### src/rtl/csa_operand_sequencer_if.sv
// Stream interface of the CSA operand sequencer: operand input stream and
// result output stream, each with its own valid/ready handshake.
interface csa_operand_sequencer_if #(
    parameter int OP_W = 4
);
    logic            in_valid;
    logic            in_ready;
    logic [OP_W-1:0] in_data;
    logic            in_last;
    logic            out_valid;
    logic            out_ready;
    logic [OP_W+1:0] out_sum;
    logic [1:0]      out_nops;
    logic            out_last;

    // Sequencer side: consumes operands, produces results.
    modport slave (
        input  in_valid, in_data, in_last, out_ready,
        output in_ready, out_valid, out_sum, out_nops, out_last
    );

    // Environment side: produces operands, consumes results.
    modport master (
        output in_valid, in_data, in_last, out_ready,
        input  in_ready, out_valid, out_sum, out_nops, out_last
    );
endinterface

### src/rtl/csa_operand_sequencer.sv
// Packs a serial stream of 4-bit operands into triples, drives them into an
// external 3-input carry-save adder stage, captures its 6-bit result and
// hands it downstream. The CSA result is cross-checked against a plain
// x+y+z and any disagreement raises a sticky error flag.
module csa_operand_sequencer #(
    parameter int OP_W  = 4,
    parameter int CNT_W = 8
) (
    input  logic                   clk,
    input  logic                   rst_n,
    csa_operand_sequencer_if.slave bus,
    output logic [OP_W-1:0]        csa_x,
    output logic [OP_W-1:0]        csa_y,
    output logic [OP_W-1:0]        csa_z,
    input  logic [OP_W:0]          csa_s,
    input  logic                   csa_cout,
    output logic [CNT_W-1:0]       grp_cnt,
    output logic                   err
);

    typedef enum logic [2:0] {
        LOAD0 = 3'd0,
        LOAD1 = 3'd1,
        LOAD2 = 3'd2,
        CALC  = 3'd3,
        OUT   = 3'd4
    } state_t;

    // Behavioural reference for the CSA: zero-extended three-way sum.
    function automatic logic [OP_W+1:0] ref_sum(
        input logic [OP_W-1:0] a,
        input logic [OP_W-1:0] b,
        input logic [OP_W-1:0] c
    );
        ref_sum = {2'b00, a} + {2'b00, b} + {2'b00, c};
    endfunction

    state_t            state_q;
    logic [OP_W-1:0]   x_q;
    logic [OP_W-1:0]   y_q;
    logic [OP_W-1:0]   z_q;
    logic              in_ready_q;
    logic              out_valid_q;
    logic [OP_W+1:0]   out_sum_q;
    logic [1:0]        out_nops_q;
    logic              out_last_q;
    logic [1:0]        nops_q;
    logic              last_q;
    logic [CNT_W-1:0]  grp_q;
    logic              err_q;

    logic              xfer_d;
    logic [OP_W+1:0]   csa_res_d;
    logic [OP_W+1:0]   ref_res_d;

    // Handshake qualifier and the two views of the sum compared in CALC.
    always_comb begin
        xfer_d    = bus.in_valid & in_ready_q;
        csa_res_d = {csa_cout, csa_s};
        ref_res_d = ref_sum(x_q, y_q, z_q);
    end

    // Group sequencing FSM with all datapath and output registers.
    // in_ready is registered so that it stays low while reset is held and
    // rises on the first clock after release.
    always_ff @(posedge clk or negedge rst_n) begin
        if (!rst_n) begin
            state_q     <= LOAD0;
            x_q         <= {OP_W{1'b0}};
            y_q         <= {OP_W{1'b0}};
            z_q         <= {OP_W{1'b0}};
            in_ready_q  <= 1'b0;
            out_valid_q <= 1'b0;
            out_sum_q   <= {(OP_W+2){1'b0}};
            out_nops_q  <= 2'd0;
            out_last_q  <= 1'b0;
            nops_q      <= 2'd0;
            last_q      <= 1'b0;
            grp_q       <= {CNT_W{1'b0}};
            err_q       <= 1'b0;
        end else begin
            case (state_q)
                LOAD0: begin
                    if (xfer_d) begin
                        x_q <= bus.in_data;
                        y_q <= {OP_W{1'b0}};
                        z_q <= {OP_W{1'b0}};
                        if (bus.in_last) begin
                            nops_q     <= 2'd1;
                            last_q     <= 1'b1;
                            in_ready_q <= 1'b0;
                            state_q    <= CALC;
                        end else begin
                            in_ready_q <= 1'b1;
                            state_q    <= LOAD1;
                        end
                    end else begin
                        in_ready_q <= 1'b1;
                    end
                end
                LOAD1: begin
                    if (xfer_d) begin
                        y_q <= bus.in_data;
                        if (bus.in_last) begin
                            nops_q     <= 2'd2;
                            last_q     <= 1'b1;
                            in_ready_q <= 1'b0;
                            state_q    <= CALC;
                        end else begin
                            in_ready_q <= 1'b1;
                            state_q    <= LOAD2;
                        end
                    end else begin
                        in_ready_q <= 1'b1;
                    end
                end
                LOAD2: begin
                    if (xfer_d) begin
                        z_q        <= bus.in_data;
                        nops_q     <= 2'd3;
                        last_q     <= bus.in_last;
                        in_ready_q <= 1'b0;
                        state_q    <= CALC;
                    end else begin
                        in_ready_q <= 1'b1;
                    end
                end
                CALC: begin
                    out_sum_q   <= csa_res_d;
                    out_nops_q  <= nops_q;
                    out_last_q  <= last_q;
                    if (csa_res_d != ref_res_d) begin
                        err_q <= 1'b1;
                    end else begin
                        err_q <= err_q;
                    end
                    out_valid_q <= 1'b1;
                    state_q     <= OUT;
                end
                OUT: begin
                    if (bus.out_ready) begin
                        grp_q       <= grp_q + {{(CNT_W-1){1'b0}}, 1'b1};
                        x_q         <= {OP_W{1'b0}};
                        y_q         <= {OP_W{1'b0}};
                        z_q         <= {OP_W{1'b0}};
                        out_valid_q <= 1'b0;
                        in_ready_q  <= 1'b1;
                        state_q     <= LOAD0;
                    end else begin
                        out_valid_q <= 1'b1;
                    end
                end
                default: begin
                    in_ready_q  <= 1'b0;
                    out_valid_q <= 1'b0;
                    state_q     <= LOAD0;
                end
            endcase
        end
    end

    assign bus.in_ready  = in_ready_q;
    assign bus.out_valid = out_valid_q;
    assign bus.out_sum   = out_sum_q;
    assign bus.out_nops  = out_nops_q;
    assign bus.out_last  = out_last_q;
    assign csa_x         = x_q;
    assign csa_y         = y_q;
    assign csa_z         = z_q;
    assign grp_cnt       = grp_q;
    assign err           = err_q;

endmodule

### src/flat_wrapper.sv
// flat-port wrapper written by rule: the top's interface ports become plain ports
module csa_operand_sequencer_flat 
#(
    parameter int OP_W  = 4,
    parameter int CNT_W = 8
)
  (clk, rst_n, csa_x, csa_y, csa_z, csa_s, csa_cout, grp_cnt, err, bus_in_valid, bus_in_data, bus_in_last, bus_out_ready, bus_in_ready, bus_out_valid, bus_out_sum, bus_out_nops, bus_out_last);
  csa_operand_sequencer_if #(.OP_W(OP_W)) bus_i ();
  input  logic clk;
  input  logic rst_n;
  output logic [OP_W-1:0] csa_x;
  output logic [OP_W-1:0] csa_y;
  output logic [OP_W-1:0] csa_z;
  input  logic [OP_W:0] csa_s;
  input  logic csa_cout;
  output logic [CNT_W-1:0] grp_cnt;
  output logic err;
  input wire logic [$bits(bus_i.in_valid)-1:0] bus_in_valid;
  input wire logic [$bits(bus_i.in_data)-1:0] bus_in_data;
  input wire logic [$bits(bus_i.in_last)-1:0] bus_in_last;
  input wire logic [$bits(bus_i.out_ready)-1:0] bus_out_ready;
  output wire logic [$bits(bus_i.in_ready)-1:0] bus_in_ready;
  output wire logic [$bits(bus_i.out_valid)-1:0] bus_out_valid;
  output wire logic [$bits(bus_i.out_sum)-1:0] bus_out_sum;
  output wire logic [$bits(bus_i.out_nops)-1:0] bus_out_nops;
  output wire logic [$bits(bus_i.out_last)-1:0] bus_out_last;
  assign bus_i.in_valid = bus_in_valid;
  assign bus_i.in_data = bus_in_data;
  assign bus_i.in_last = bus_in_last;
  assign bus_i.out_ready = bus_out_ready;
  assign bus_in_ready = bus_i.in_ready;
  assign bus_out_valid = bus_i.out_valid;
  assign bus_out_sum = bus_i.out_sum;
  assign bus_out_nops = bus_i.out_nops;
  assign bus_out_last = bus_i.out_last;
  csa_operand_sequencer #(.OP_W(OP_W), .CNT_W(CNT_W)) u_core (.clk(clk), .rst_n(rst_n), .bus(bus_i), .csa_x(csa_x), .csa_y(csa_y), .csa_z(csa_z), .csa_s(csa_s), .csa_cout(csa_cout), .grp_cnt(grp_cnt), .err(err));
endmodule
### config.mk
export PLATFORM = ihp-sg13g2
export DESIGN_NAME = csa_operand_sequencer_flat
export DESIGN_NICKNAME = d
export VERILOG_FILES = /design/src/rtl/csa_operand_sequencer_if.sv /design/src/rtl/csa_operand_sequencer.sv /design/src/flat_wrapper.sv
export SDC_FILE = /design/constraint.sdc
export NUM_CORES = 1
export LEC_CHECK = 0
export ABC_AREA = 1
export BUFFER_PORTS_ARGS = -buffer_cell sg13g2_buf_4
export CAP_MARGIN = 15
export CORE_AREA = 25 25 105 108
export DETAILED_ROUTE_END_ITERATION = 10
export DIE_AREA = 0 0 130 133
export GPL_TIMING_DRIVEN = 0
export MAX_ROUTING_LAYER = Metal4
export PLACE_DENSITY = 0.88
export SETUP_SLACK_MARGIN = 0.1
export SYNTH_ARGS = -nofsm -noshare
export SYNTH_HDL_FRONTEND = slang
export SYNTH_SLANG_ARGS = --single-unit
export TNS_END_PERCENT = 50
### constraint.sdc
create_clock -name clk -period 4.1 [get_ports clk]
set_clock_uncertainty 0.05 [all_clocks]
set_input_delay 0.205 -clock clk [delete_from_list [all_inputs] [get_ports clk]]
set_output_delay 0.205 -clock clk [all_outputs]
set_load 0.02 [all_outputs]
### ihp-sg13g2_excerpts/config.mk
# Excerpt of ihp-sg13g2/config.mk
# A value set with ?= is a default, which the design's own settings replace.
export DONT_USE_CELLS += \
sg13g2_lgcp_1 \
sg13g2_sighold \
sg13g2_slgcp_1 \
sg13g2_dfrbp_2
export IO_PLACER_V ?= Metal2
export IO_PLACER_H ?= Metal3
export CORE_MARGIN ?= 17.5
export PLACE_DENSITY ?= 0.65
export MIN_ROUTING_LAYER    ?= Metal2
export MAX_ROUTING_LAYER    ?= Metal5
### ihp-sg13g2_excerpts/tech.lef
# Excerpt of ihp-sg13g2/lef/sg13g2_tech.lef
LAYER Metal2
  TYPE ROUTING ;
  DIRECTION VERTICAL ;
  PITCH 0.48 ;
  WIDTH 0.20 ;
END Metal2
LAYER Metal3
  TYPE ROUTING ;
  DIRECTION HORIZONTAL ;
  PITCH 0.42 ;
  WIDTH 0.20 ;
END Metal3
LAYER Metal4
  TYPE ROUTING ;
  DIRECTION VERTICAL ;
  PITCH 0.48 ;
  WIDTH 0.20 ;
END Metal4
LAYER Metal5
  TYPE ROUTING ;
  DIRECTION HORIZONTAL ;
  PITCH 0.42 ;
  WIDTH 0.20 ;
END Metal5
# Excerpt of ihp-sg13g2/lef/sg13g2_stdcell.lef
SITE CoreSite
  CLASS CORE ;
  SIZE 0.48 BY 3.78 ;
END CoreSite
### ihp-sg13g2_excerpts/setRC.tcl
# Excerpt of ihp-sg13g2/setRC.tcl
# Resistance in kohm and capacitance in pF, per um of wire. Final timing uses extracted values instead.
set_layer_rc -layer Metal2 -resistance 2.53519E-03 -capacitance 1.69121E-04
set_layer_rc -layer Metal3 -resistance 1.54329E-03 -capacitance 1.82832E-04
set_layer_rc -layer Metal4 -resistance 6.31424E-04 -capacitance 1.66454E-04
set_layer_rc -layer Metal5 -resistance 6.84051E-04 -capacitance 8.57431E-05
set_wire_rc -signal -resistance 2.07259E-03 -capacitance 1.73072E-04
set_wire_rc -clock -resistance 2.48603E-03 -capacitance 1.44812E-04
### ihp-sg13g2_excerpts/cells.lib
/* An excerpt, not the whole library; the values are those that the flow read. Cells: for some kinds
   of gate, the type with the most instances after synthesis of the first run. Some cells of the
   worst setup path after layout of the first run are included. Delay tables are given for some arcs
   of that path. Everything else is left out. */
/* ihp-sg13g2/lib/sg13g2_stdcell_typ_1p20V_25C.lib */
library (sg13g2_stdcell_typ_1p20V_25C) {
  delay_model : table_lookup;
  capacitive_load_unit (1,pf);
  leakage_power_unit : "1pW";
  time_unit : "1ns";
  voltage_unit : "1V";
  input_threshold_pct_fall : 50;
  input_threshold_pct_rise : 50;
  nom_temperature : 25;
  nom_voltage : 1.2;
  output_threshold_pct_fall : 50;
  output_threshold_pct_rise : 50;
  slew_lower_threshold_pct_fall : 20;
  slew_lower_threshold_pct_rise : 20;
  slew_upper_threshold_pct_fall : 80;
  slew_upper_threshold_pct_rise : 80;
  operating_conditions (sg13g2_stdcell_typ_1p20V_25C) {
    process : 1;
    temperature : 25;
    voltage : 1.2;
  }
  lu_table_template (TIMING_DELAY_7x7ds1) {
    variable_1 : input_net_transition;
    variable_2 : total_output_net_capacitance;
  }
  cell (sg13g2_dfrbpq_1) {
    area : 48.9888;
    cell_leakage_power : 510.516;
    pin (Q) {
      direction : "output";
      function : "IQ";
      timing () {
        related_pin : "CLK";
        timing_sense : non_unate;
        timing_type : rising_edge;
        cell_rise (TIMING_DELAY_7x7ds1) {
          index_1 ("0.0186, 0.0966, 0.174, 0.3294, 0.6408, 1.263, 2.5074");
          index_2 ("0.001, 0.0234, 0.039, 0.0648, 0.108, 0.18, 0.3");
          values ( \
            "0.156312, 0.221556, 0.264872, 0.336742, 0.456284, 0.655461, 0.98727", \
            "0.193883, 0.259702, 0.303134, 0.374646, 0.494267, 0.693571, 1.02603", \
            "0.219552, 0.28525, 0.328671, 0.400172, 0.519756, 0.718981, 1.05283", \
            "0.258003, 0.323679, 0.367198, 0.438686, 0.558207, 0.75734, 1.0894", \
            "0.313349, 0.378983, 0.422406, 0.494019, 0.613563, 0.812697, 1.14462", \
            "0.389671, 0.455303, 0.498808, 0.570266, 0.689911, 0.889149, 1.22102", \
            "0.492522, 0.55849, 0.601935, 0.673454, 0.793027, 0.992345, 1.32417" \
          );
        }
      }
    }
    pin (CLK) {
      direction : "input";
      capacitance : 0.00276968;
    }
    pin (D) {
      direction : "input";
      capacitance : 0.00141962;
    }
    pin (RESET_B) {
      direction : "input";
      capacitance : 0.00508666;
    }
    ff (IQ,IQN) {
      clear : "RESET_B'";
      clocked_on : "CLK";
      next_state : "D";
    }
  }
  cell (sg13g2_inv_1) {
    area : 5.4432;
    cell_leakage_power : 63.0032;
    pin (Y) {
      direction : "output";
      function : "!(A)";
    }
    pin (A) {
      direction : "input";
      capacitance : 0.00286745;
    }
  }
  cell (sg13g2_nand2_1) {
    area : 7.2576;
    cell_leakage_power : 81.2456;
    pin (Y) {
      direction : "output";
      function : "!(A*B)";
      timing () {
        related_pin : "A";
        timing_sense : negative_unate;
        timing_type : combinational;
        cell_fall (TIMING_DELAY_7x7ds1) {
          index_1 ("0.0186, 0.0966, 0.174, 0.3294, 0.6408, 1.263, 2.5074");
          index_2 ("0.001, 0.0234, 0.039, 0.0648, 0.108, 0.18, 0.3");
          values ( \
            "0.0301493, 0.124142, 0.187883, 0.29313, 0.469409, 0.762919, 1.25192", \
            "0.0529312, 0.165599, 0.230177, 0.335584, 0.511926, 0.805905, 1.2946", \
            "0.0657727, 0.201198, 0.27019, 0.377409, 0.55381, 0.84744, 1.33675", \
            "0.083334, 0.257155, 0.338092, 0.455491, 0.636576, 0.930417, 1.41947", \
            "0.108238, 0.339725, 0.442995, 0.58445, 0.789091, 1.09727, 1.58804", \
            "0.142924, 0.458353, 0.594399, 0.778627, 1.03151, 1.38982, 1.91688", \
            "0.191579, 0.617376, 0.80621, 1.05328, 1.38733, 1.84044, 2.47157" \
          );
        }
      }
    }
    pin (A) {
      direction : "input";
      capacitance : 0.00288593;
    }
    pin (B) {
      direction : "input";
      capacitance : 0.00297812;
    }
  }
  cell (sg13g2_nor2_1) {
    area : 7.2576;
    cell_leakage_power : 82.9235;
    pin (Y) {
      direction : "output";
      function : "!(A+B)";
    }
    pin (A) {
      direction : "input";
      capacitance : 0.00304068;
    }
    pin (B) {
      direction : "input";
      capacitance : 0.00291906;
    }
  }
  cell (sg13g2_o21ai_1) {
    area : 9.072;
    cell_leakage_power : 126.64;
    pin (Y) {
      direction : "output";
      function : "!((A1+A2)*B1)";
    }
    pin (A1) {
      direction : "input";
      capacitance : 0.00337155;
    }
    pin (A2) {
      direction : "input";
      capacitance : 0.0033406;
    }
    pin (B1) {
      direction : "input";
      capacitance : 0.00320963;
    }
  }
}
* The excerpt's cells in the synthesized netlist of the first run
** Instances and area
- inv_1 :: number 42, area 228.6 um^2
- dfrbpq_1 :: number 38, area 1861.6 um^2
- nand2_1 :: number 36, area 261.3 um^2
- nor2_1 :: number 27, area 196.0 um^2
- o21ai_1 :: number 22, area 199.6 um^2
- other types (19) :: number 84, area 923.4 um^2
- all cells :: number 249, area 3670.4 um^2

* Worst setup path after layout of the first run, arc by arc
Loads are pin plus wire capacitance. Wire resistance can move a delay away from a plain table lookup.
** Launch
- Path type :: register to register
- Clock arrival at the launching flip-flop :: 0.2248 ns
** Arcs
- dfrbpq_1 :: timing arc CLK->Q, transitions rise->rise, input wire delay 0.0000 ns, input transition 0.0420 ns, fanout 4, load 0.0240 pF, cell delay 0.2347 ns
- nand2_2 :: timing arc B->Y, transitions rise->fall, input wire delay 0.0002 ns, input transition 0.1036 ns, fanout 4, load 0.0178 pF, cell delay 0.1004 ns
- o21ai_1 :: timing arc A1->Y, transitions fall->rise, input wire delay 0.0001 ns, input transition 0.0756 ns, fanout 3, load 0.0198 pF, cell delay 0.2218 ns
- xor2_1 :: timing arc B->X, transitions rise->rise, input wire delay 0.0002 ns, input transition 0.2234 ns, fanout 2, load 0.0075 pF, cell delay 0.1752 ns
- nor2_1 :: timing arc B->Y, transitions rise->fall, input wire delay 0.0001 ns, input transition 0.0975 ns, fanout 2, load 0.0075 pF, cell delay 0.0656 ns
- o21ai_1 :: timing arc A1->Y, transitions fall->rise, input wire delay 0.0000 ns, input transition 0.0437 ns, fanout 2, load 0.0142 pF, cell delay 0.1692 ns
- nand2_1 :: timing arc B->Y, transitions rise->fall, input wire delay 0.0003 ns, input transition 0.1718 ns, fanout 1, load 0.0062 pF, cell delay 0.1016 ns
- nand2_2 :: timing arc A->Y, transitions fall->rise, input wire delay 0.0001 ns, input transition 0.0624 ns, fanout 2, load 0.0101 pF, cell delay 0.0467 ns
- nand2_2 :: timing arc A->Y, transitions rise->fall, input wire delay 0.0001 ns, input transition 0.0491 ns, fanout 2, load 0.0073 pF, cell delay 0.0509 ns
- nand2_1 :: timing arc A->Y, transitions fall->rise, input wire delay 0.0000 ns, input transition 0.0384 ns, fanout 1, load 0.0040 pF, cell delay 0.0374 ns
- nand2_1 :: timing arc A->Y, transitions rise->fall, input wire delay 0.0000 ns, input transition 0.0394 ns, fanout 1, load 0.0036 pF, cell delay 0.0477 ns
- nand3_1 :: timing arc B->Y, transitions fall->rise, input wire delay 0.0000 ns, input transition 0.0358 ns, fanout 1, load 0.0035 pF, cell delay 0.0431 ns
- nand2_1 :: timing arc A->Y, transitions rise->fall, input wire delay 0.0000 ns, input transition 0.0418 ns, fanout 1, load 0.0044 pF, cell delay 0.0521 ns
- nand2_1 :: timing arc A->Y, transitions fall->rise, input wire delay 0.0000 ns, input transition 0.0554 ns, fanout 1, load 0.0023 pF, cell delay 0.0368 ns
** End of the path
- Arrival :: 1.6093 ns
- Required time :: 4.1578 ns
- Setup slack :: 2.5484 ns

==> impl_results.md, run 1 <==
- First-pass GRT wire length: 11.3 mm
- Storage cell area: about 1900 µm²
- Nature of the critical path startpoint: flip-flop
- Routed length on Metal4: about 120 µm
- Area growth, synth to finish: 23.4%
- Syn_nets: about 260
- CP delay by family, top: simple AND/OR/NAND/NOR gates
- Mapped Area: roughly 3700 µm²
- VDD IR max: ~2.4 mV
- Max Root-Sink Buffers: 2
- Drt pass-1 iters: 4
- Worst R2R Setup Slack: approximately 2.5 ns
- Fin crit share: a little under two fifths
- RSZ-0062 raised after global routing: false
- CP dominant cell by count: nand2_1
- Syn avg cell area: ~15 µm²
- Core Region: between 6000 and 7000 µm²
- Die height: 133 µm
- IO Count: 47
- Max-slew violations: 0
- Multi-input logic area: 1530 µm²
- Area of placed instances: around 4400 µm²
- DR iter-0 viols: between 100 and 150
- Fillcell total: just under 300
- XOR/XNOR share of the synthesized area: 6.72%
- Netlist cell types: 24
- Fin cells: 313
- Largest family of logic cells by synthesized area: simple AND/OR/NAND/NOR gates
- Diodes inserted: 0
- CP max-delay cell: dfrbpq_1
- Avg WL per Cell: approximately 22 µm
- Commonest cells after routing, fill and taps aside: buf_4, inv_1, dfrbpq_1
- Setup WS pre-CTS: around 2.6 ns
- Wl on Metal2: 3.65 mm
- Power consumption: 1.53 mW
- Final setup margin: between 2 and 3 ns
- Worst-path clk slew: 0.04 ns
- Design area: approximately 4500 µm²
- Setup repair bufs after CTS: 0
- Hold_sp: bus_in_data[2]
- Dpl cells: between 300 and 400
- Hold EP: u_core.csa_x[2]
- Hold depth: 3
- Final-report setup violation count: 0
- Cell count after synthesis: between 200 and 250
- Max-cap violations: 0
- Slowest stage delay, CP: 0.23 ns
- Worst-skew pair later-pin latency: between 0.2 and 0.25 ns
- FF-to-FF path depth: 13
- Sequential area share after synthesis: between 50% and 60%
- Crit path capture type: flip-flop
- RePlAce Congestion: about 0.6
- Max-fanout violation count: 0
- Number of global-route vias before repair: between 1,500 and 2,000
- Tap cell count: 0
- Worst-path fanout max: 4
- Pin count of the biggest net entering global routing: 9
- H-tree levels: 3
- Initial core utilization: between 50% and 60%
- Worst Path Arrival: about 1.6 ns
- CTS Buf Count: 9
- # resized after CTS: 0
- Hold_buf cts: 0
- Port Buffer Count: 46
- Post-DP HPWL: 5.76 mm
- Slew margin rel.: between 80% and 90%
- Most common cell after layout, fill and taps aside: buf_4
- Vias: between 1,500 and 2,000
- Fraction of synthesized area in multiplexers: 0%
- Metal3 WL: around 3.2 mm
- Number of synthesis warnings: 1
- Post-route ant nets: 0
- Yosys reg bits: 38
- RR Endpoint: u_core.err
- Die Width: between 100 and 150 µm
- Gr usage total: 8.15%
- DRC Markers: 0
- Compound-Gate Fraction of Synth Area: 10.9%
- # rows: 21
- Vias per cell: 5.47
- Nets: around 330
- WL final: 6.96 mm
- WHS: roughly 0.10 ns
- Leak pwr: around 140 nW
- Min cycle time layout: around 1.6 ns
- Status: finished clean
- Crit-path cells: nand2_2, o21ai_1, xor2_1, nor2_1, o21ai_1, nand2_1, nand2_2, nand2_2, nand2_1, nand2_1, nand3_1, nand2_1, nand2_1
- Final core occ: about 72%
- Antenna violations before repair: 0
- Final hold viol count: 0
- Worst r2r src: u_core.csa_x[0]
- Min-delay worst type: primary input to flip-flop
- GRT Residual Overflow: 0
- Simple-Gate Fraction of Synth Area: 24.2%
- DIE AREA: between 15,000 and 20,000 µm²
- Fraction of layout cells with a size suffix above 1: 23.3%
- PwrDens: about 340 nW/µm²
- CTS sink count: 38
- Setup CP Type: flip-flop to flip-flop
- CTS tree: done
- CP bufs+invs: 0
- Root Driver: buf_4
- Worst Path Required: around 4.2 ns
- Worst slew pin tran: 0.333 ns
- Setup_tns: 0 ns
- Achievable Freq: roughly 640 MHz
## how the worst max path moves through the flow
stage / start / endpoint / depth (start not counted)
finish: u_core.csa_x[0] / u_core.err / 13
global route: u_core.csa_y[0] / u_core.err / 13
CTS: u_core.csa_x[0] / u_core.err / 13
detailed placement: u_core.csa_x[0] / u_core.err / 12
global placement: u_core.csa_x[0] / u_core.err / 12
floorplan: u_core.csa_x[0] / u_core.err / 13
## cells by family after synthesis
family                 Yosys count
buffers and inverters           46
XOR/XNOR                        17
AO/OA/AOI/OAI                   42
AND/OR/NAND/NOR                106
flip-flops                      38
## report_power, final
part | internal (mW) | switching (mW) | total (mW)
Sequential | 0.681 | 0.0621 | 0.743
Combinational | 0.264 | 0.355 | 0.619
Clock | 0.0817 | 0.0810 | 0.163
## metal layers
| metal | up-vias | part of all wire (%) | global-route usage, % |
|---|---|---|---|
| Metal5 | - | 0 | - |
| Metal3 | 21 | 46 | 9.37 |
| Metal4 | 0 | 1.7 | 0 |
| Metal2 | 744 | 52 | 14.7 |
| Metal1 | 948 | - | - |
## cell usage after synthesis
master | n | area share, %
nand2_2 | 9 | 2.7
nand3_1 | 20 | 4.9
nor3_2 | 1 | 0.44
dfrbpq_1 | 38 | 51
nor2_1 | 27 | 5.3
nor2b_1 | 3 | 0.74
buf_1 | 2 | 0.40
a21oi_1 | 14 | 3.5
a21o_1 | 1 | 0.35
inv_2 | 1 | 0.20
a21oi_2 | 1 | 0.40
a22oi_1 | 3 | 0.89
xnor2_1 | 11 | 4.4
a221oi_1 | 1 | 0.40
buf_8 | 1 | 0.64
nor2b_2 | 2 | 0.69
nor2_2 | 3 | 0.89
o21ai_1 | 22 | 5.4
nor3_1 | 1 | 0.25
xor2_1 | 6 | 2.4
nand3b_1 | 1 | 0.35
nand2b_1 | 3 | 0.74
nand2_1 | 36 | 7.1
inv_1 | 42 | 6.2
## sequential cells by signal, summed over array words and instances (netlist names)
signal	count
u_core.bus.out_sum	6
u_core.bus.out_nops	2
u_core.bus.in_ready	1
u_core.csa_z	4
u_core.state_q	3
u_core.nops_q	2
u_core.csa_x	4
u_core.grp_cnt	8
u_core.err	1
u_core.bus.out_last	1
u_core.bus.out_valid	1
u_core.last_q	1
u_core.csa_y	4
## area by class of cell
| cell class | count | area share [%] |
|---|---|---|
| clock buffers | 9 | 2.88 |
| repair buffers | 53 | 15.9 |
| flip-flops and latches | 38 | 41.1 |
| clock inverters | 2 | 0.240 |
| multi-input cells | 165 | 33.9 |
| plain buffers | 3 | 0.841 |
| inverters | 43 | 5.21 |
## worst min-delay path, stage by stage
cell	delay, ns
buf_4	0.06
inv_1	0.03
o21ai_1	0.05
Power figures use the tool's default switching activity.
==> run 2: changes to the inputs <==
--- a/config.mk
+++ b/config.mk
@@ -8,12 +8,12 @@
 export ABC_AREA = 1
 export BUFFER_PORTS_ARGS = -buffer_cell sg13g2_buf_4
 export CAP_MARGIN = 15
-export CORE_AREA = 25 25 105 108
+export CORE_AREA = 25 25 108 111
 export DETAILED_ROUTE_END_ITERATION = 10
-export DIE_AREA = 0 0 130 133
+export DIE_AREA = 0 0 133 136
 export GPL_TIMING_DRIVEN = 0
 export MAX_ROUTING_LAYER = Metal4
-export PLACE_DENSITY = 0.88
+export PLACE_DENSITY = 0.82
 export SETUP_SLACK_MARGIN = 0.1
 export SYNTH_ARGS = -nofsm -noshare
 export SYNTH_HDL_FRONTEND = slang
==> constraint.sdc (replaced) <==
create_clock -name clk -period 1.5 [get_ports clk]
set_clock_uncertainty 0.05 [all_clocks]
set_input_delay 0.075 -clock clk [delete_from_list [all_inputs] [get_ports clk]]
set_output_delay 0.075 -clock clk [all_outputs]
set_load 0.02 [all_outputs]
==> impl_results.md, run 2 (synthesized netlist as in run 1, its figures left out) <==
- Final hold viol count: 0 (unchanged)
- Slowest stage delay, CP: 0.20 ns (-0.03 ns)
- Max Root-Sink Buffers: 2 (unchanged)
- Area of placed instances: 4400 µm² (+0.17%)
- Commonest cells after routing, fill and taps aside: buf_4, inv_1, nand2_1
- RePlAce Congestion: 0.628 (+5.1%)
- Avg WL per Cell: 22.3 µm (+0.33%)
- Status: finished clean
- Nature of the critical path startpoint: flip-flop
- Setup WS pre-CTS: -0.000436 ns (-2.58 ns)
- CP max-delay cell: dfrbpq_2
- Post-DP HPWL: 5.72 mm (-0.71%)
- Max-fanout violation count: 0 (unchanged)
- Worst r2r src: u_core.csa_x[0]
- CTS sink count: 38 (unchanged)
- Design area: 4850 µm² (+7.0%)
- Final-report setup violation count: 0 (unchanged)
- Critical Path Start: u_core.csa_x[0]
- Max-cap violations: 0 (unchanged)
- Crit path capture type: flip-flop
- Die height: 136 µm (+2.3%)
- Vias per cell: 5.33 (-2.7%)
- DR iter-0 viols: 147 (+4.3%)
- Leak pwr: 158 nW (+13%)
- Tap cell count: 0 (unchanged)
- RSZ-0062 raised after global routing: true
- Final setup margin: 0.0901 ns (-2.46 ns)
- Min-delay worst type: primary input to flip-flop
- Setup CP Type: flip-flop to flip-flop
- Crit path to: u_core.err
- Die Width: 133 µm (+2.3%)
- Achievable Freq: 709 MHz (+10%)
- Worst Path Arrival: 1.47 ns (-0.14 ns)
- FF-to-FF path depth: 14 (+1)
- DIE AREA: 18,100 µm² (+4.6%)
- H-tree levels: 3 (unchanged)
- Worst-path clk slew: 0.04 ns (about the same)
- Worst Path Required: 1.56 ns (-2.60 ns)
- Pin count of the biggest net entering global routing: 9 (unchanged)
- Drt pass-1 iters: 4 (unchanged)
- CTS Buf Count: 9 (unchanged)
- Gr usage total: 8.19% (+0.044 points)
- VDD IR max: 7.49 mV (+220%)
- First-pass GRT wire length: 11.6 mm (+3.1%)
- Post-route ant nets: 0 (unchanged)
- Vias: 1,790 (+4.5%)
- # rows: 22 (+4.8%)
- Slew margin rel.: 90.2% (+3.5 points)
- Antenna violations before repair: 0 (unchanged)
- Worst-skew pair later-pin latency: 0.22 ns (about the same)
- Diodes inserted: 0 (unchanged)
- Nets: 351 (+7.0%)
- WHS: 0.0577 ns (-0.0468 ns)
- Port Buffer Count: 46 (unchanged)
- Core Region: 6870 µm² (+9.2%)
- Worst R2R Setup Slack: 0.09 ns (-2.46 ns)
- RR Endpoint: u_core.err
- DRC Markers: 0 (unchanged)
- WL final: 7.50 mm (+7.7%)
- Fraction of layout cells with a size suffix above 1: 26.8% (+3.5 points)
- Max reg flops: 8 (unchanged)
- Worst slew pin tran: 0.245 ns (-0.0886 ns)
- Crit-path cells: nand2_2, o21ai_1, buf_2, xor2_1, nand2_1, nand2_1, nand2_1, nand3_1, nand2_2, nor2_2, nor2b_2, nand3_1, nand2_1, nand2_1
- Initial core utilization: 53.5% (-4.9 points)
- CP dominant cell by count: nand2_1
- CTS tree: done
- Area growth, synth to finish: 32.0%
- Min cycle time layout: 1.41 ns (-0.142 ns)
- Number of global-route vias before repair: 1,832 (+3.6%)
- IO Count: 47 (unchanged)
- Root Driver: buf_4
- Fin crit share: 94.0% (+56 points)
- PwrDens: 885 nW/µm² (+160%)
- Worst-path fanout max: 4 (unchanged)
- Max-slew violations: 0 (unchanged)
- Most common cell after layout, fill and taps aside: buf_4
- GRT Residual Overflow: 0 (unchanged)
[run 2: per-stage QoR]
step	utilization (%)	TNS, ns	std cells	total power, mW
2_1_floorplan	-	0	249	3.12
3_3_place_gp	63.2	0	295	3.68
3_5_place_dp	64.0	-0.000436	303	3.75
4_1_cts	69.1	0	329	4.27
5_1_grt	70.6	-0.0551	336	4.59
6_report	70.6	0	336	4.29
[run 2: worst max-delay path, delay by kind of cell (launching register included)]
| kind | cells | cell delay [ns] |
|---|---|---|
| and+or+nand+nor | 11 | 0.71 |
| AOI/OAI and AO/OA | 1 | 0.10 |
| DFF | 1 | 0.20 |
| buffers and inverters | 1 | 0.11 |
| xor gates and xnor gates | 1 | 0.12 |
[run 2: routing by layer]
layer | routed length (µm) | vias up | part of all wire (%) | GRT usage, %
Metal1 | - | 992 | - | -
Metal2 | 4310 | 773 | 58 | 15.9
Metal3 | 3090 | 25 | 41 | 8.57
Metal4 | 92 | 0 | 1.2 | 0
Metal5 | 0 | - | 0 | -
[run 2: how the worst min path moves through the flow]
stage	start	to	slack (ns)	cells past startpoint
global route	bus_out_ready	u_core.bus.out_valid	0.06	4
CTS	csa_s[2]	u_core.bus.out_sum[2]	0.0002	3
finish	bus_out_ready	u_core.bus.out_valid	0.06	4
floorplan	rst_n	u_core.bus.in_ready	0.12	0
global placement	bus_in_data[1]	u_core.csa_y[1]	0.20	3
detailed placement	bus_in_data[2]	u_core.csa_y[2]	0.21	3
[run 2: cell type report]
cell class / count / area (µm²)
Buffer: 3 / 39.9
Timing Repair Buffer: 76 / 991
Inverter: 43 / 238
Clock buffer: 9 / 131
Multi-Input combinational cell: 165 / 1570
Clock inverter: 2 / 10.9
Sequential cell: 38 / 1870
Fill cell: 344 / 2020
[run 2: power by group]
part / internal (mW) / switching (mW) / total [mW]
Sequential: 1.87 / 0.172 / 2.04
Clock: 0.224 / 0.232 / 0.456
Combinational: 0.780 / 1.01 / 1.79
[run 2: timing repair]
item,in CTS,in global routing
pin swaps,7,1
setup buffers,7,4
endpoints found under the hold margin,16,3
gates resized for setup,7,8
endpoints found under the setup margin,3,15
hold buffers,8,3
==> run 3: changes to the inputs <==
==> constraint.sdc (replaced) <==
create_clock -name clk -period 1.3 [get_ports clk]
set_clock_uncertainty 0.05 [all_clocks]
set_input_delay 0.065 -clock clk [delete_from_list [all_inputs] [get_ports clk]]
set_output_delay 0.065 -clock clk [all_outputs]
set_load 0.02 [all_outputs]
==> impl_results.md, run 3 (synthesized netlist as in run 1, its figures left out) <==
- VDD IR max: 8.58 mV (+15%)
- Final hold viol count: 0 (unchanged)
- Die Width: 133 µm (unchanged)
- Nets: 362 (+3.1%)
- Port Buffer Count: 46 (unchanged)
- WL final: 7.41 mm (-1.2%)
- Crit. path cell count: 14 (unchanged)
- Slew margin rel.: 90.0% (-0.20 points)
- WHS: 0.0734 ns (+0.0157 ns)
- CP dominant cell by count: nand2_1
- Root Driver: buf_4
- Worst-path clk slew: 0.05 ns (about the same)
- Vias per cell: 5.18 (-2.7%)
- Area growth, synth to finish: 36.8%
- CTS sink count: 38 (unchanged)
- Sequential Power Share: 46.3% (-1.4 points)
- # rows: 22 (unchanged)
- Setup CP Type: flip-flop to flip-flop
- IO Count: 47 (unchanged)
- Number of global-route vias before repair: 1,903 (+3.9%)
- Status: complete, but fails checks
- Worst Path Arrival: 1.50 ns (+0.03 ns)
- CP delay by family, top: simple AND/OR/NAND/NOR gates
- H-tree levels: 3 (unchanged)
- CP bufs+invs: 1 (unchanged)
- Core Region: 6870 µm² (unchanged)
- Diodes inserted: 0 (unchanged)
- Setup WS pre-CTS: -0.164 ns (-0.164 ns)
- DR iter-0 viols: 81 (-45%)
- Min cycle time layout: 1.44 ns (+0.0278 ns)
- Achievable Freq: 696 MHz (-1.9%)
- RSZ-0062 raised after global routing: true
- FF-to-FF path depth: 14 (unchanged)
- Die height: 136 µm (unchanged)
- DRC Markers: 0 (unchanged)
- Max Root-Sink Buffers: 2 (unchanged)
- Min-delay worst type: primary input to async pin
- Worst-path fanout max: 4 (unchanged)
- Worst Path Required: 1.37 ns (-0.19 ns)
- Storage cell area: 1880 µm² (+0.29%)
- Area of placed instances: 4400 µm² (+0.17%)
- Gr usage total: 8.38% (+0.19 points)
- Fraction of layout cells with a size suffix above 1: 30.4% (+3.6 points)
- Internal power: 3.42 mW (+19%)
- Max reg flops: 8 (unchanged)
- DIE AREA: 18,100 µm² (unchanged)
- First-pass GRT wire length: 11.8 mm (+1.7%)
- Failing checks: negative setup slack
- Sw power: 1.68 mW (+19%)
- Slowest stage delay, CP: 0.20 ns (about the same)
- Multi-input logic area: 1590 µm² (+1.9%)
- Worst slew pin tran: 0.250 ns (+0.00492 ns)
- Sw frac: 32.9% (-0.060 points)
- RePlAce Congestion: 0.630 (+0.38%)
- Avg WL per Cell: 21.0 µm (-5.7%)
- Crit-path cells: nand2_2, o21ai_1, buf_2, xnor2_1, nand2_1, nand2_1, nand2_2, nand3_1, nand2_2, nor2_2, nor2b_2, nand3_1, nand2_1, nand2_1
- Combinational share of power: 42.3% (+0.6 points)
- Max-slew violations: 0 (unchanged)
- CTS Buf Count: 9 (unchanged)
- Nature of the critical path startpoint: flip-flop
- Initial core utilization: 53.5% (unchanged)
- Pin count of the biggest net entering global routing: 9 (unchanged)
- Commonest cells after routing, fill and taps aside: buf_4, inv_1, nand2_1, dfrbpq_1, buf_1
- Clock power share: 11.4% (+0.8 points)
- Post-DP HPWL: 5.69 mm (-0.56%)
- Design area: 5020 µm² (+3.6%)
- Vias: 1,824 (+1.9%)
- Post-route ant nets: 0 (unchanged)
- Tap cell count: 0 (unchanged)
- Antenna violations before repair: 0 (unchanged)
- Worst-skew pair later-pin latency: 0.23 ns (about the same)
- Most common cell after layout, fill and taps aside: buf_4
- Drt pass-1 iters: 4 (unchanged)
- Final setup margin: -0.138 ns (-0.228 ns)
- Final-report setup violation count: 1 (+1)
- Fillcell total: 328 (-4.7%)
- Max-fanout violation count: 0 (unchanged)
- CP max-delay cell: dfrbpq_2
- Leak pwr: 151 nW (-4.5%)
- Crit path capture type: flip-flop
- CTS tree: done
- Setup_tns: -0.138 ns (-0.138 ns)
- PwrDens: 1010 nW/µm² (+15%)
- GRT Residual Overflow: 0 (unchanged)
- Fin crit share: 111% (+17 points)
- Max-cap violations: 0 (unchanged)
run 3: path summary, 6_finish.rpt:
kind	start	endpoint	slack, ns
max	u_core.csa_x[0]	u_core.err	-0.14
min reg2reg	u_core.grp_cnt[7]	u_core.grp_cnt[7]	0.23
max reg2reg	u_core.csa_x[0]	u_core.err	-0.14
max in group asynchronous	rst_n	u_core.csa_z[3]	0.56
min in group clk	bus_in_valid	u_core.state_q[1]	0.10
min	rst_n	u_core.err	0.07
run 3: cell type report:
class / count / share of cell area (%)
Inverter: 43 / 4.80
Multi-Input combinational cell: 165 / 31.8
Timing Repair Buffer: 87 / 21.7
Sequential cell: 38 / 37.4
Buffer: 3 / 0.831
Clock inverter: 2 / 0.217
Clock buffer: 14 / 3.32
run 3: repair_timing:
| action | CTS | global route |
|---|---|---|
| endpoints found under the setup margin | 19 | 26 |
| hold endpoints to repair | 19 | 1 |
| gates resized for setup | 16 | 12 |
| setup buffers | 11 | 10 |
| pin swaps | 9 | 9 |
| cloned | 0 | 0 |
| hold buffers | 11 | 1 |
run 3: stage by stage:
| stage | util [%] | power (mW) | std cells |
|---|---|---|---|
| global route | 73.2 | 5.45 | 352 |
| global placement | 63.3 | 4.25 | 295 |
| floorplan | - | 3.60 | 249 |
| CTS | 71.3 | 5.02 | 341 |
| detailed placement | 64.1 | 4.33 | 303 |
| finish | 73.2 | 5.10 | 352 |
run 3: metal layers:
metal	GRT usage, %	vias up	wire length (µm)
Metal5	-	-	0
Metal4	0	0	109
Metal3	9.24	17	3150
Metal2	15.6	788	4150
Metal1	-	1019	-
run 3: power groups by stage:
stage               combinational (mW)  sequential [mW]  clock [mW]
floorplan                         1.09             2.51           0
global placement                  1.89             2.36           0
detailed placement                1.96             2.37           0
CTS                               2.07             2.36       0.593
global route                      2.41             2.40       0.647
finish                            2.16             2.36       0.580
